--- src/rtl/vec_fetch_engine_pkg.sv ---
// Shared opcodes and FSM state encoding for the vector operand fetch engine.
package vec_fetch_engine_pkg;

   localparam logic [1:0] OP_SET_W_BASE = 2'd0;
   localparam logic [1:0] OP_SET_X_BASE = 2'd1;
   localparam logic [1:0] OP_SET_LEN    = 2'd2;
   localparam logic [1:0] OP_RUN        = 2'd3;

   typedef enum logic [1:0] {
      IDLE  = 2'd0,
      ISSUE = 2'd1,
      DRAIN = 2'd2
   } fetch_state_t;

endpackage

--- src/rtl/vec_fetch_engine_pair_fifo.sv ---
// Synchronous operand-pair FIFO; the read data comes straight from the storage
// register at the read pointer, so a push becomes visible the cycle after its edge.
module pair_fifo #(
   parameter int WIDTH = 64,
   parameter int DEPTH = 4
) (
   input  logic                     clk,
   input  logic                     rst_n,
   input  logic                     push,
   input  logic [WIDTH-1:0]         wdata,
   input  logic                     pop,
   output logic [WIDTH-1:0]         rdata,
   output logic [$clog2(DEPTH):0]   count,
   output logic                     empty,
   output logic                     full
);

   localparam int AW = $clog2(DEPTH);

   logic [DEPTH-1:0][WIDTH-1:0] mem_q;
   logic [AW-1:0]               wptr_q, rptr_q;
   logic [AW:0]                 cnt_q;
   logic                        do_pop;

   assign do_pop = pop && (cnt_q != '0);

   always_ff @(posedge clk or negedge rst_n) begin
      if (!rst_n) begin
         mem_q  <= '0;
         wptr_q <= '0;
         rptr_q <= '0;
         cnt_q  <= '0;
      end else begin
         if (push) begin
            mem_q[wptr_q] <= wdata;
            wptr_q        <= wptr_q + AW'(1);
         end
         if (do_pop) rptr_q <= rptr_q + AW'(1);
         case ({push, do_pop})
            2'b10:   cnt_q <= cnt_q + (AW+1)'(1);
            2'b01:   cnt_q <= cnt_q - (AW+1)'(1);
            default: ;
         endcase
      end
   end

   assign rdata = mem_q[rptr_q];
   assign count = cnt_q;
   assign empty = (cnt_q == '0);
   assign full  = (cnt_q == (AW+1)'(DEPTH));

endmodule

--- src/rtl/vec_fetch_engine.sv ---
// Vector operand fetch: issues interleaved W/X reads under a pair-credit limit,
// pairs the in-order responses and streams {w, x} through pair_fifo.
module vec_fetch_engine
   import vec_fetch_engine_pkg::*;
#(
   parameter int ADDR_WIDTH  = 32,
   parameter int DATA_WIDTH  = 32,
   parameter int LEN_WIDTH   = 16,
   parameter int FIFO_DEPTH  = 4,
   parameter int ADDR_STRIDE = 4
) (
   input  logic                  clk,
   input  logic                  rst_n,
   input  logic                  cmd_vld,
   output logic                  cmd_rdy,
   input  logic [1:0]            cmd_op,
   input  logic [ADDR_WIDTH-1:0] cmd_data,
   output logic                  m_req_vld,
   input  logic                  m_req_rdy,
   output logic [ADDR_WIDTH-1:0] m_req_addr,
   input  logic                  m_rsp_vld,
   input  logic [DATA_WIDTH-1:0] m_rsp_data,
   output logic                  src_vld,
   input  logic                  src_rdy,
   output logic [DATA_WIDTH-1:0] src_w_data,
   output logic [DATA_WIDTH-1:0] src_x_data,
   output logic                  busy,
   output logic                  done
);

   localparam int CW = $clog2(FIFO_DEPTH) + 1;
   localparam logic [ADDR_WIDTH-1:0] STRIDE = ADDR_WIDTH'(ADDR_STRIDE);

   fetch_state_t          state_q, state_d;
   logic [ADDR_WIDTH-1:0] w_base_q, w_base_d, x_base_q, x_base_d;
   logic [ADDR_WIDTH-1:0] off_q, off_d, addr_q, addr_d;
   logic [LEN_WIDTH-1:0]  len_q, len_d, elem_q, elem_d;
   logic [CW-1:0]         pif_q, pif_d;
   logic [DATA_WIDTH-1:0] w_hold_q, w_hold_d;
   logic                  req_vld_q, req_vld_d, phase_q, phase_d;
   logic                  par_q, par_d, done_q, done_d;

   logic [CW-1:0]               fifo_cnt;
   logic                        fifo_empty, fifo_full;
   logic [2*DATA_WIDTH-1:0]     fifo_rdata;
   logic cmd_acc, req_acc, w_acc, rsp_take, push, pop, credit_ok;

   assign cmd_rdy  = (state_q == IDLE);
   assign cmd_acc  = cmd_vld && cmd_rdy;
   assign req_acc  = req_vld_q && m_req_rdy;
   assign w_acc    = req_acc && !phase_q;
   assign rsp_take = m_rsp_vld && (state_q != IDLE);
   assign push     = rsp_take && par_q && !fifo_full;
   assign pop      = src_vld && src_rdy;
   // Every W in flight owns a FIFO slot until its pair is popped.
   assign credit_ok = ({1'b0, pif_q} + {1'b0, fifo_cnt}) < (CW+1)'(FIFO_DEPTH);

   pair_fifo #(
      .WIDTH (2*DATA_WIDTH),
      .DEPTH (FIFO_DEPTH)
   ) u_fifo (
      .clk   (clk),
      .rst_n (rst_n),
      .push  (push),
      .wdata ({w_hold_q, m_rsp_data}),
      .pop   (pop),
      .rdata (fifo_rdata),
      .count (fifo_cnt),
      .empty (fifo_empty),
      .full  (fifo_full)
   );

   always_ff @(posedge clk or negedge rst_n) begin
      if (!rst_n) begin
         state_q   <= IDLE;
         w_base_q  <= '0;
         x_base_q  <= '0;
         len_q     <= '0;
         elem_q    <= '0;
         off_q     <= '0;
         addr_q    <= '0;
         pif_q     <= '0;
         w_hold_q  <= '0;
         req_vld_q <= 1'b0;
         phase_q   <= 1'b0;
         par_q     <= 1'b0;
         done_q    <= 1'b0;
      end else begin
         state_q   <= state_d;
         w_base_q  <= w_base_d;
         x_base_q  <= x_base_d;
         len_q     <= len_d;
         elem_q    <= elem_d;
         off_q     <= off_d;
         addr_q    <= addr_d;
         pif_q     <= pif_d;
         w_hold_q  <= w_hold_d;
         req_vld_q <= req_vld_d;
         phase_q   <= phase_d;
         par_q     <= par_d;
         done_q    <= done_d;
      end
   end

   always_comb begin
      state_d   = state_q;
      w_base_d  = w_base_q;
      x_base_d  = x_base_q;
      len_d     = len_q;
      elem_d    = elem_q;
      off_d     = off_q;
      addr_d    = addr_q;
      pif_d     = pif_q;
      w_hold_d  = w_hold_q;
      req_vld_d = req_vld_q;
      phase_d   = phase_q;
      par_d     = par_q;
      done_d    = 1'b0;

      if (cmd_acc) begin
         case (cmd_op)
            OP_SET_W_BASE: w_base_d = cmd_data;
            OP_SET_X_BASE: x_base_d = cmd_data;
            OP_SET_LEN:    len_d    = cmd_data[LEN_WIDTH-1:0];
            OP_RUN: begin
               if (len_q == '0) begin
                  done_d = 1'b1;
               end else begin
                  state_d   = ISSUE;
                  elem_d    = '0;
                  off_d     = '0;
                  phase_d   = 1'b0;
                  par_d     = 1'b0;
                  req_vld_d = 1'b1;
                  addr_d    = w_base_q;
               end
            end
            default: ;
         endcase
      end

      if (state_q == ISSUE) begin
         if (w_acc) begin
            // X follows its W unconditionally; the W already took the credit.
            phase_d = 1'b1;
            addr_d  = x_base_q + off_q;
         end else if (req_acc) begin
            if (elem_q == len_q - LEN_WIDTH'(1)) begin
               req_vld_d = 1'b0;
               state_d   = DRAIN;
            end else begin
               elem_d    = elem_q + LEN_WIDTH'(1);
               off_d     = off_q + STRIDE;
               phase_d   = 1'b0;
               req_vld_d = credit_ok;
               addr_d    = w_base_q + off_q + STRIDE;
            end
         end else if (!req_vld_q && credit_ok) begin
            req_vld_d = 1'b1;
            addr_d    = w_base_q + off_q;
         end
      end

      case ({w_acc, push})
         2'b10:   pif_d = pif_q + CW'(1);
         2'b01:   pif_d = pif_q - CW'(1);
         default: ;
      endcase

      if (rsp_take) begin
         par_d = !par_q;
         if (!par_q) w_hold_d = m_rsp_data;
      end

      // Leave DRAIN on the edge that pops the last pair so done lands in the first IDLE cycle.
      if (state_q == DRAIN && pif_q == '0 &&
          (fifo_empty || (fifo_cnt == CW'(1) && pop))) begin
         state_d = IDLE;
         done_d  = 1'b1;
      end
   end

   assign m_req_vld  = req_vld_q;
   assign m_req_addr = addr_q;
   assign src_vld    = !fifo_empty;
   assign src_w_data = fifo_rdata[2*DATA_WIDTH-1:DATA_WIDTH];
   assign src_x_data = fifo_rdata[DATA_WIDTH-1:0];
   assign busy       = (state_q != IDLE);
   assign done       = done_q;

endmodule
--- config.mk ---
export PLATFORM = ihp-sg13g2
export DESIGN_NAME = vec_fetch_engine
export DESIGN_NICKNAME = d
export VERILOG_FILES = /design/src/rtl/vec_fetch_engine_pkg.sv /design/src/rtl/vec_fetch_engine_pair_fifo.sv /design/src/rtl/vec_fetch_engine.sv
export SDC_FILE = /design/constraint.sdc
export NUM_CORES = 1
export LEC_CHECK = 0
export BUFFER_PORTS_ARGS = -buffer_cell sg13g2_buf_2
export CAP_MARGIN = 30
export CORE_MARGIN = 24
export CORE_UTILIZATION = 55
export DETAILED_ROUTE_END_ITERATION = 16
export GPL_TIMING_DRIVEN = 0
export PLACE_DENSITY_LB_ADDON = 0.05
export SETUP_SLACK_MARGIN = 0.05
export SLEW_MARGIN = 20
export SYNTH_ARGS = -nofsm -noshare
export SYNTH_HDL_FRONTEND = slang
export SYNTH_HIERARCHICAL = 1
export SYNTH_SLANG_ARGS = --single-unit
--- constraint.sdc ---
create_clock -name clk -period 3.8 [get_ports clk]
set_input_delay 0.38 -clock clk [delete_from_list [all_inputs] [get_ports clk]]
set_output_delay 0.38 -clock clk [all_outputs]
set_load 0.005 [all_outputs]
# Word-level counts from Yosys, hierarchy flattened
# Index checks and enable logic that the tools add are counted.
dict set report word_totals {
  register_bits 464
  in_bits 72
  wordCells 146
}
dict set report classes {
  n_addsub 13
  order_cmp 4
  eq_ne 13
  n_mux 60
  bitwise 1
  reduce_logical 35
}
# cell n
set op_table {}
lappend op_table {{32-bit 2-to-1 mux} 15}
lappend op_table {{256-bit bitwise mux} 1}
lappend op_table {{64-bit binary-select mux with 2-bit select} 1}
lappend op_table {{64-bit demux with 2-bit select} 1}
lappend op_table {{64-bit 2-to-1 mux} 2}
lappend op_table {{16-bit 2-to-1 mux} 7}
lappend op_table {{32-bit by 3-bit adder with 32-bit output, second input constant} 2}
lappend op_table {{32-bit adder} 2}
lappend op_table {{1-bit 2-to-1 mux} 23}
lappend op_table {{16-bit by 1-bit adder with 16-bit output, second input constant} 1}
lappend op_table {{16-bit == test} 1}
lappend op_table {{16-bit zero test} 1}
lappend op_table {{2-bit 2-to-1 mux} 8}
lappend op_table {{16-bit by 1-bit subtractor with 16-bit output, second input constant} 1}
lappend op_table {{1-bit logical AND} 13}
lappend op_table {{3-bit case mux with 2 select lines} 2}
lappend op_table {{2-bit == test, second input constant} 5}
lappend op_table {{2-bit nonzero test} 5}
lappend op_table {{2-bit by 1-bit == test with 1-bit output, second input constant} 4}
lappend op_table {{2-bit AND reduction} 4}
lappend op_table {{3-bit by 1-bit adder with 3-bit output, second input constant} 2}
lappend op_table {{3-bit zero test} 2}
lappend op_table {{2-bit by 3-bit < comparator with 1-bit output, second input constant} 2}
lappend op_table {{3-bit by 1-bit subtractor with 3-bit output, second input constant} 2}
lappend op_table {{13 further kinds} 19}

# Depth between registers and ports, before layout
# Gate-level depths: netlist of run 1.
dict set report logic_depth {
  word_depth 9
  depth_mapped 24
}

# Hierarchy
# The synthesis of run 1 kept the hierarchy.
# module instances cells_each area_each_um2 seq_area_each_um2
set by_module_without_submodules {}
lappend by_module_without_submodules {vec_fetch_engine 1 1767 25694.4 9846.7}
lappend by_module_without_submodules {pair_fifo 1 659 21769.2 12884.1}

# Worst setup path before layout of run 1
# Ideal clock, no wire load.
dict set report synth_timing {
  path_kind {reg-to-reg}
  start {register w_base_q[0]}
  end {register addr_q[31] (netlist: m_req_addr[31])}
  arrival_time_ns 2.679
  t_required_ns 3.680
  path_slack_ns 1.001
  stages_incl_launch_ff 23
  path_buffers 6
  synth_period_minus_slack_ns 2.799
  path_cell_list {dfrbpq_1 -> buf_8 -> a21o_1 -> a221oi_1 -> a21o_1 -> buf_1 -> o21ai_1 -> nand3_1 -> buf_1 -> nand3b_1 -> nand4_1 -> buf_1 -> nand4_1 -> nor3_2 -> and4_1 -> buf_8 -> nand3_1 -> buf_4 -> nor4_2 -> nor2b_2 -> mux2_1 -> or4_1 -> nand4_1}
}
dict set report synth_via {
  elab_chain_cells 6
  elab_cells_between_ends 7
  classes_between {add/sub: 2; mux: 5}
}
# item line
set synth_lines {}
lappend synth_lines {{from (decl)} vec_fetch_engine.sv:35} ;# logic [ADDR_WIDTH-1:0] w_base_q, w_base_d, x_base_q, x_base_d;
lappend synth_lines {{from (signal assigned)} vec_fetch_engine.sv:90} ;# w_base_q <= w_base_d;
lappend synth_lines {{32-bit adder *} {vec_fetch_engine.sv:156, vec_fetch_engine.sv:160}}
lappend synth_lines {{32-bit by 3-bit adder with 32-bit output} vec_fetch_engine.sv:156} ;# addr_d = w_base_q + off_q + STRIDE;
lappend synth_lines {{32-bit 2-to-1 mux} vec_fetch_engine.sv:148} ;# if (elem_q == len_q - LEN_WIDTH'(1)) begin
lappend synth_lines {{32-bit 2-to-1 mux *} vec_fetch_engine.sv:147} ;# end else if (req_acc) begin
lappend synth_lines {{32-bit 2-to-1 mux *} vec_fetch_engine.sv:143} ;# if (w_acc) begin
lappend synth_lines {{32-bit 2-to-1 mux *} vec_fetch_engine.sv:142} ;# if (state_q == ISSUE) begin
lappend synth_lines {{named net addr_d[31]} vec_fetch_engine.sv:36} ;# logic [ADDR_WIDTH-1:0] off_q, off_d, addr_q, addr_d;
lappend synth_lines {{to (signal assigned)} vec_fetch_engine.sv:95} ;# addr_q <= addr_d;
lappend synth_lines {{to (decl)} vec_fetch_engine.sv:36}
# Mark *: on every way through the listed nets, which the timed path passes. The rest lies on a longest branch.
# A chain may end at the register's enable or synchronous reset.

# Worst setup path in the final report of run 1
dict set report layout_timing {
  start {register w_base_q[6]}
  end {register addr_q[31] (netlist: m_req_addr[31])}
}
# Same word-level chain as after synthesis.

==> out/results.ini, run 1 <==
[status]
outcome = complete, but fails checks
violations = fanout limit

[clock_tree]
cts_root_buf = buf_16
clockBufferDepth = 3
numCtsBuffers = 75
cts.clk_slew.worst_paths_ps = 30
tritoncts = done
clock_latency_ps = 320
clock_sinks = 464
h-tree-depth = 4
cts-hold-fix-buffers = 0

[route]
drt-pass1-iter-count = 5
drc = 0
drt_iter0_drc = 1209
detail-route-antenna-nets = 0
routed_wl_um = 107300
vias = 19920
vias_per_cell = 6.876
wl_per_cell_um = 37.05

[critical_path]
r2r.worst_path.cells = 24
cp.depth = 24
max_stage_delay_ps = 270
slowest_stage = xor2_1
crit_required_ps = 3990
endpoint_kind = flip-flop
path_common_cell = o21ai_1
start_kind = flip-flop
crit_chain = buf_8 > buf_1 > xor2_1 > nand4_1 > o21ai_1 > a22oi_1 > buf_4 > o21ai_1 > buf_2 > nand3_1 > buf_4 > o21ai_1 > and4_1 > buf_1 > and2_1 > and4_1 > buf_8 > nand3_1 > buf_4 > nor4_2 > nor2b_2 > mux2_1 > o21ai_1 > nand4_1
crit_fanout = 8
arrival_ps = 3720
critPathTopFamily = simple AND/OR/NAND/NOR gates
critical_path_buf_inv_count = 8
crit_type = flip-flop to flip-flop

[synth]
synthXorXnorAreaFrac_pct = 4.924
synth_compound_area_share_pct = 7.647
yosysSeqAreaShare_pct = 47.89
synth_fp_nets = 2498
yosysTopAreaCell = dfrbpq_1
ys_types = 38
synth_comb_area_leader = multiplexers
synth_warnings = 4
muxShareOfSynthArea_pct = 20.05
synthCells = 2426
synthTopCellsByCount = 464 x dfrbpq_1, 390 x mux2_1, 198 x o21ai_1
synthTopCellsByArea = dfrbpq_1 48%, mux2_1 15%, mux4_1 5.1%
synth_area_um2 = 47460
dominantRegCellSynth = dfrbpq_1
yosys_register_bits = 464
syn_avg_cell_area_um2 = 19.57
netlist.area_leader.share_pct = 47.89
yosys.area_share.simple_pct = 11.71
yosys.cell_count.top_type = dfrbpq_1

[die]
rows = 77
n_tap_cell = 0
coreArea_um2 = 85500
die_w_um = 341.8
dieHeight_um = 341.8
die_area_um2 = 116800
initial_core_util_pct = 55.51
io_pins = 173

[timing]
period_share_pct = 92.76
finalHoldViolations = 0
drv_fanout = 1
finClkSkew_ps = 13.13
grt_setup_unrepaired = no
final_max_slew_viol_count = 0
setup_viol = 0
fmax_mhz = 283.7
fin_crit_ps = 3525
max_slew_margin_pct = 71.83
worst_pin_slew_ps = 706.3

[grt]
grt_pass1_vias = 20230
grt_max_degree = 17
grt_use_total_pct = 11.73
antenna_found_initial = 0
gr-total-overflow = 0
grt_pass1_wl_um = 157900

[cells_and_area]
fin_cells = 2897
area_growth_pct = 14.44
nFillCells = 4086
layout-drive-gt1-share_pct = 12.43
final-seq-area_um2 = 22730
finalNetCount = 2965
diodes = 0
multi_input_area_um2 = 21060

[power_and_ir_drop]
irDropWorstVdd_v = 0.003694
power_density_nw_per_um2 = 340.8
power.total_mw = 18.51
p_leak_nw = 2368

[placed_design]
globalplace.congestion = 0.5195
portBuffers = 172
place_hpwl_um = 83680
placed_cells = 2804

[min_path]
hold_depth = 3
hold_class = input port to flip-flop

[run]
drv_cap = 0

layout by cell type, fill, tap and decap left out, drive strengths merged, types with 13 or more instances in the layout:
cell type  Yosys  layout
nor4          13      13
nand2        133     133
nand3b        13      13
xnor2        104     104
or2           32      32
a221oi        29      29
nand4         42      42
a21oi         76      76
a21o          30      30
dfrbpq       464     464
nand2b        18      18
nand3         70      70
mux4          64      64
mux2         390     390
a22oi         31      31
nor2         166     166
nor2b         21      21
inv           72      72
o21ai        198     198
nor3          50      50
and2          56      56
xor2          57      57
buf          273     744
routing by layer:
metal | GRT usage (%) | wire, um | part of all wire, %
Metal4 | 0.2031 | 4050 | 3.8
Metal3 | 20.23 | 51860 | 48
Metal5 | 0 | 1 | 0.00093
Metal2 | 27.13 | 51430 | 48
state kept, by name, summed over array words and instances, names as in the netlist:
name / flops
off_q: 32
par_q: 1
u_fifo/count: 3
u_fifo/wptr_q: 2
pif_q: 3
u_fifo/mem_q: 256
phase_q: 1
done: 1
w_base_q: 32
w_hold_q: 32
m_req_vld: 1
x_base_q: 32
u_fifo/rptr_q: 2
elem_q: 16
m_req_addr: 32
len_q: 16
state_q: 2
stage by stage:
| stage | setup WS [ps] | setup TNS (ps) | utilization (%) | hold WS [ps] | instance area (um2) |
|---|---|---|---|---|---|
| 6_report | 275.0 | 0 | 63.53 | 231.8 | 54320 |
| 5_1_grt | 55.44 | 0 | 63.53 | 199.7 | 54320 |
| 4_1_cts | 73.43 | 0 | 63.40 | 180.3 | 54210 |
| 3_5_place_dp | -101.8 | -983.1 | 59.09 | 291.4 | 50520 |
| 3_3_place_gp | -2437 | -1030940 | 57.34 | 287.4 | 49030 |
| 2_1_floorplan | 1001 | 0 | - | 267.2 | 47460 |
power by group:
part	switching, mW	total, mW	internal, mW
clock network	1.56	4.66	3.09
logic	1.93	4.50	2.57
registers	0.606	9.36	8.75
worst register-to-register path, delay by kind of cell (launching register included):
family	cells	stage delay [ps]
and+or+nand+nor	9	1320
AOI/OAI and AO/OA	5	500
buffers and inverters	8	940
muxes	1	190
DFF	1	180
xor gates and xnor gates	1	270
cell type report:
class                      count  area share, %
sequential                   464          41.85
multi-input combinational   1617          38.76
clock buffer                  81          6.764
buffer                       273          6.053
timing repair buffer         390          5.829
inverter                      72         0.7449
kinds of logic (layout without fill, tap and decap cells):
kind of cell	after synthesis	count (layout)
simple gates	638	638
flops	464	464
mux	454	454
compound gates	364	364
buf+inv	345	816
xor+xnor	161	161
final timing paths:
path | start | slack, ps | endpoint
hold reg to reg | pif_q[2] | 300 | pif_q[2]
setup reg to reg | w_base_q[6] | 280 | m_req_addr[31]
hold / removal | cmd_data[21] | 230 | w_base_q[21]
setup / recovery | w_base_q[6] | 280 | m_req_addr[31]
max in group asynchronous | rst_n | 2270 | x_base_q[13]
min in group asynchronous | rst_n | 620 | u_fifo/mem_q[46]
timing repair:
| action | 4_1_cts | 5_1_grt |
|---|---|---|
| setup endpoints to repair | 15 | 21 |
| setup buffers | 0 | 12 |
| hold endpoints to repair | 0 | 0 |
| pin swaps | 0 | 5 |
| resized for setup | 2 | 5 |
(Power assumes the default switching activity.)
==> run 2: changes to the inputs <==
--- a/config.mk
+++ b/config.mk
@@ -5,15 +5,14 @@
 export SDC_FILE = /design/constraint.sdc
 export NUM_CORES = 1
 export LEC_CHECK = 0
+export ABC_AREA = 1
 export BUFFER_PORTS_ARGS = -buffer_cell sg13g2_buf_2
 export CAP_MARGIN = 30
 export CORE_MARGIN = 24
 export CORE_UTILIZATION = 55
 export DETAILED_ROUTE_END_ITERATION = 16
-export GPL_TIMING_DRIVEN = 0
 export PLACE_DENSITY_LB_ADDON = 0.05
 export SETUP_SLACK_MARGIN = 0.05
-export SLEW_MARGIN = 20
 export SYNTH_ARGS = -nofsm -noshare
 export SYNTH_HDL_FRONTEND = slang
 export SYNTH_HIERARCHICAL = 1
==> run 2 against run 1 <==
  * The run still ends with fanout limit unresolved
  * Clock-buffer cell count unchanged
  * Core utilization decreased by 1.0 points
  * Global-route usage down 0.66 points
  * Sequential cell count stayed put
  * Synthesized cell count rose by 27%
  * Register-to-register slack about the same
  * Sequential share of layout area grew 2.6 points
  * Maximum frequency is 0.12% lower
  * Non-clock buffer count fell by 136
  * Critical endpoint unchanged
  * Largest cell class unchanged
==> out/results.ini, run 2 <==
[status]
outcome = complete, but fails checks
violations = fanout limit

[cells_and_area]
largest_register_ffs = 256  ; unchanged
diodes = 0  ; unchanged
finalInstanceArea_um2 = 51230  ; -5.7%
layout-drive-gt1-share_pct = 11.19  ; -1.2 points
finalNetCount = 3606  ; +22%
fin_cells = 3538  ; +22%
area_growth_pct = 11.49
final_cell_mix = 816 x nand2_1, 456 x dfrbpq_1, 426 x o21ai_1, 344 x buf_1, 325 x inv_1
largest-register = u_fifo/mem_q
final_common_cell = nand2_1

[grt]
gr-total-overflow = 0  ; unchanged
grt_max_degree = 17  ; unchanged
antenna_found_initial = 0  ; unchanged
grt_use_total_pct = 11.07  ; -0.66 points
grt_pass1_vias = 22260  ; +10%
grt_pass1_wl_um = 150700  ; -4.6%

[synth]
synthTopCellsByArea = dfrbpq_1 49%, nand2_1 13%, o21ai_1 8.4%
netlist.area_leader.share_pct = 49.47  ; +1.6 points
synthTopCellsByCount = 828 x nand2_1, 464 x dfrbpq_1, 426 x o21ai_1
synthCells = 3091  ; +27%
synth_warnings = 4  ; unchanged
yosys.cell_count.top_type = nand2_1
yosysSeqAreaShare_pct = 49.47  ; +1.6 points
dominantRegCellSynth = dfrbpq_1
ys_types = 37  ; -2.6%
yosysTopAreaCell = dfrbpq_1
syn_avg_cell_area_um2 = 14.87  ; -24%
synth_fp_nets = 3163  ; +27%
synth_area_um2 = 45950  ; -3.2%
yosys_register_bits = 464  ; unchanged

[timing]
period_share_pct = 92.88  ; +0.11 points
grt_setup_unrepaired = yes
finClkSkew_ps = 10.37  ; -2.764 ps
setup_viol = 0  ; unchanged
max_slew_margin_pct = 77.88  ; +6.1 points
fmax_mhz = 283.3  ; -0.12%
fin_crit_ps = 3529  ; +4.290 ps
setup_slack_ps = 270.7  ; -4.290 ps
finalHoldViolations = 0  ; unchanged
drv_fanout = 1  ; unchanged
worst_pin_slew_ps = 554.6  ; -151.7 ps
final_max_slew_viol_count = 0  ; unchanged

[placed_design]
globalplace.congestion = 0.5093  ; -2.0%
portBuffers = 172  ; unchanged
place_hpwl_um = 76810  ; -8.2%
dp_slack_ps = 183.3  ; +285.1 ps
placed_cells = 3390  ; +21%
place_area_um2 = 46930  ; -7.1%

[critical_path]
endpoint_kind = flip-flop
start_kind = flip-flop
crit_fanout = 5  ; -3
slowest_stage = dfrbpq_2
max_stage_delay_ps = 190  ; -80 ps
arrival_ps = 3720  ; about the same
crit_type = flip-flop to flip-flop
crit_required_ps = 3990  ; about the same
path_common_cell = nand2_2

[route]
drc = 0  ; unchanged
vias_per_cell = 6.257  ; -9.0%
drt-pass1-iter-count = 5  ; unchanged
drt_iter0_drc = 1226  ; +1.4%
routed_wl_um = 98580  ; -8.2%
metal4WireLength_um = 2690  ; -34%
vias = 22140  ; +11%
wl_metal3_um = 47950  ; -7.5%
wl_per_cell_um = 27.86  ; -25%
detail-route-antenna-nets = 0  ; unchanged
wl_metal2_um = 47890  ; -6.9%
routed.top_layer = Metal5

[clock_tree]
tritoncts = done
numCtsBuffers = 75  ; unchanged
cts_root_buf = buf_16
h-tree-depth = 4  ; unchanged
clockBufferDepth = 3  ; unchanged
clock_sinks = 464  ; unchanged
clock_latency_ps = 320  ; about the same
cts.clk_slew.worst_paths_ps = 30  ; about the same

[min_path]
hold_class = input port to flip-flop

[power_and_ir_drop]
power_density_nw_per_um2 = 361.2  ; +6.0%
irDropWorstVdd_v = 0.009624  ; +160%
p_leak_nw = 2231  ; -5.8%

[die]
n_tap_cell = 0  ; unchanged
dieHeight_um = 337.0  ; -1.4%
rows = 75  ; -2.6%
die_area_um2 = 113600  ; -2.7%
die_w_um = 337.0  ; -1.4%
io_pins = 173  ; unchanged
coreArea_um2 = 81920  ; -4.2%
initial_core_util_pct = 56.09  ; +0.58 points

[run]
drv_cap = 0  ; unchanged

==> run 2: logic make-up after synthesis <==
family                 after synthesis  share of synthesized area, %
XOR/XNOR                            53                         1.674
multiplexers                        35                         1.382
AO/OA/AOI/OAI                      765                         15.79
flip-flops                         464                         49.47
buffers and inverters              529                         10.41
AND/OR/NAND/NOR                   1245                         21.28
==> run 2: worst paths after layout <==
path	start	end	slack, ps	depth (start not counted)
worst max-delay path	w_base_q[1]	m_req_addr[31]	270	40
worst min-delay path	cmd_data[17]	w_base_q[17]	250	3
worst max register to register	w_base_q[1]	m_req_addr[31]	270	40
worst min register to register	u_fifo/mem_q[225]	u_fifo/mem_q[225]	290	2
max in group asynchronous	rst_n	x_base_q[6]	2280	6
min in group asynchronous	rst_n	u_fifo/mem_q[82]	360	1
==> run 2: through the flow <==
| stage | total power [mW] | setup TNS, ps | utilization, % | hold WS (ps) |
|---|---|---|---|---|
| 2_1_floorplan | 12.27 | 0 | - | 266.2 |
| 3_3_place_gp | 13.77 | 0 | 57.29 | 277.2 |
| 3_5_place_dp | 13.90 | 0 | 57.29 | 281.2 |
| 4_1_cts | 18.52 | 0 | 61.78 | 194.5 |
| 5_1_grt | 19.38 | -72.66 | 62.53 | 217.6 |
| 6_report | 18.51 | 0 | 62.53 | 253.6 |
==> run 2: per-layer routing <==
layer   vias up  GRT usage, %
Metal3      444         19.63
Metal1    11290             -
Metal5        -             0
Metal2    10400         25.12
Metal4        4      0.007503
==> run 2: worst max-delay path, delay by kind of cell, from the launching register on <==
family / cells / cell delay, ps
AND/OR/NAND/NOR: 35 / 2900
buffers and inverters: 4 / 220
flip-flops: 1 / 190
AO/OA/AOI/OAI: 1 / 90
==> run 2: cell type report <==
type / instances / area (um2)
Clock buffer: 81 / 3674
Fill cell: 4278 / 30690
Inverter: 368 / 2110
Multi-Input combinational cell: 2098 / 18530
Sequential cell: 464 / 22750
Timing Repair Buffer: 527 / 4168
==> run 2: what timing repair did <==
item	CTS	global route
hold buffers	0	0
setup buffers	0	69
endpoints found under the setup margin	0	61
gates resized for setup	0	40
==> run 2: power by group <==
| group | internal [mW] | switching (mW) | total (mW) |
|---|---|---|---|
| Clock | 3.09 | 1.53 | 4.62 |
| Sequential | 8.90 | 0.652 | 9.56 |
| Combinational | 1.66 | 2.67 | 4.33 |
| Total | 13.7 | 4.85 | 18.5 |
==> run 3: changes to the inputs <==
==> constraint.sdc (replaced) <==
create_clock -name clk -period 2.9 [get_ports clk]
set_input_delay 0.29 -clock clk [delete_from_list [all_inputs] [get_ports clk]]
set_output_delay 0.29 -clock clk [all_outputs]
set_load 0.005 [all_outputs]
==> run 3 against run 2 <==
  * Wire length increased by 6.9%
  * Global-route usage rose by 0.61 points
  * Sequential share of layout area down 2.9 points
  * Critical endpoint is now m_req_addr[15]
  * Setup slack got worse by 870 ps
  * Total power is 34% higher
  * Sequential power is 31% higher
  * The run ends with fanout limit, setup timing unresolved
  * Clock skew decreased by 1.4 ps
  * Worst hold slack lost 85 ps
==> out/results.ini, run 3 (synthesized netlist as in run 2, its figures left out) <==
[route]
vias = 23680  ; +7.0%
wl_per_cell_um = 26.94  ; -3.3%
detail-route-antenna-nets = 0  ; unchanged
drt_iter0_drc = 1409  ; +15%
wl_metal3_um = 49940  ; +4.1%
drt-pass1-iter-count = 5  ; unchanged
wl_metal2_um = 51200  ; +6.9%
routed_wl_um = 105400  ; +6.9%
vias_per_cell = 6.050  ; -3.3%
metal4WireLength_um = 4193  ; +56%
drc = 0  ; unchanged
routed.top_layer = Metal5

[placed_design]
place_hpwl_um = 80320  ; +4.6%
globalplace.congestion = 0.5139  ; +0.90%
placed_cells = 3634  ; +7.2%
dp_slack_ps = -420.6  ; -603.9 ps
place_area_um2 = 49080  ; +4.6%
portBuffers = 172  ; unchanged

[cells_and_area]
finalNetCount = 3982  ; +10%
area_growth_pct = 19.14
final-seq-area_um2 = 22750  ; unchanged
multi_input_area_um2 = 18800  ; +1.5%
utilization_pct = 66.83  ; +4.3 points
fin_cells = 3914  ; +11%
final_cell_mix = 801 x nand2_1, 662 x buf_1, 456 x dfrbpq_1, 426 x o21ai_1, 312 x inv_1
nFillCells = 4147  ; -3.1%
layout-drive-gt1-share_pct = 13.46  ; +2.3 points
largest_register_ffs = 256  ; unchanged
diodes = 0  ; unchanged
finalInstanceArea_um2 = 54740  ; +6.9%
final_common_cell = nand2_1
largest-register = u_fifo/mem_q

[power_and_ir_drop]
irDropWorstVdd_v = 0.01950  ; +100%
power_density_nw_per_um2 = 452.0  ; +25%
power.total_mw = 24.74  ; +34%
p_leak_nw = 2042  ; -8.4%

[clock_tree]
cts.clk_slew.worst_paths_ps = 30  ; about the same
h-tree-depth = 4  ; unchanged
clock_latency_ps = 320  ; about the same
tritoncts = done
clockBufferDepth = 3  ; unchanged
numCtsBuffers = 75  ; unchanged
clock_sinks = 464  ; unchanged
cts_root_buf = buf_16

[timing]
holdWs_ps = 168.7  ; -84.97 ps
fmax_mhz = 286.0  ; +0.94%
max_slew_margin_pct = 76.45  ; -1.4 points
setup_viol = 24  ; +24
finalSetupTns_ps = -6388  ; -6388 ps
grt_setup_unrepaired = yes
fin_crit_ps = 3497  ; -32.72 ps
worst_pin_slew_ps = 590.5  ; +35.93 ps
final_max_slew_viol_count = 0  ; unchanged
period_share_pct = 120.6  ; +28 points
finClkSkew_ps = 8.975  ; -1.391 ps
drv_fanout = 1  ; unchanged
finalHoldViolations = 0  ; unchanged
setup_slack_ps = -596.6  ; -867.3 ps

[critical_path]
path_common_cell = buf_1
crit_type = flip-flop to flip-flop
arrival_ps = 3670  ; -50 ps
critPathTopFamily = buffers and inverters
critical_path_buf_inv_count = 22  ; +18
max_stage_delay_ps = 190  ; about the same
slowest_stage = dfrbpq_2
crit_required_ps = 3070  ; -920 ps
crit_fanout = 3  ; -2
start_kind = flip-flop
endpoint_kind = flip-flop

[die]
io_pins = 173  ; unchanged
n_tap_cell = 0  ; unchanged
dieHeight_um = 337.0  ; unchanged
die_area_um2 = 113600  ; unchanged
coreArea_um2 = 81920  ; unchanged
initial_core_util_pct = 56.09  ; unchanged
die_w_um = 337.0  ; unchanged
rows = 75  ; unchanged

[grt]
grt_use_total_pct = 11.68  ; +0.61 points
antenna_found_initial = 0  ; unchanged
grt_pass1_wl_um = 158700  ; +5.3%
grt_pass1_vias = 23290  ; +4.6%
grt_max_degree = 17  ; unchanged
gr-total-overflow = 0  ; unchanged

[status]
violations = fanout limit, setup timing
outcome = complete, but fails checks

[min_path]
hold_class = input port to flip-flop

[run]
drv_cap = 0  ; unchanged

## run 3: tightest hold or removal path, stage by stage
cell     delay (ps)
buf_2            60
inv_1            40
o21ai_1          60
## run 3: routing by layer
| metal | GRT usage [%] | vias up |
|---|---|---|
| Metal2 | 26.64 | 11000 |
| Metal3 | 20.41 | 616 |
| Metal1 | - | 12050 |
| Metal5 | 0 | - |
| Metal4 | 0.2476 | 12 |
## run 3: final cells by class
type | count | share of cell area (%)
clock buffers | 81 | 6.712
inverters | 368 | 3.904
multi-input cells | 2098 | 34.34
flip-flops and latches | 464 | 41.55
repair buffers | 903 | 13.49
## run 3: worst paths after layout
path,from,slack [ps],endpoint,cells after the start
setup / recovery,off_q[0],-600,m_req_addr[15],41
hold / removal,cmd_data[21],170,x_base_q[21],3
setup reg to reg,off_q[0],-600,m_req_addr[15],41
hold reg to reg,u_fifo/mem_q[23],290,u_fifo/mem_q[23],2
max in group asynchronous,rst_n,1640,u_fifo/mem_q[113],5
min in group asynchronous,rst_n,490,u_fifo/mem_q[128],2
## run 3: repair_timing
action | CTS | global route
resized for setup | 40 | 89
pin swaps | 30 | 51
hold buffers | 0 | 0
endpoints found under the setup margin | 77 | 81
setup buffers | 110 | 184
## run 3: where the power goes
group	internal, mW	switching, mW	total, mW
sequential	11.7	0.840	12.5
combinational	2.48	3.72	6.20
clock	4.05	1.98	6.04
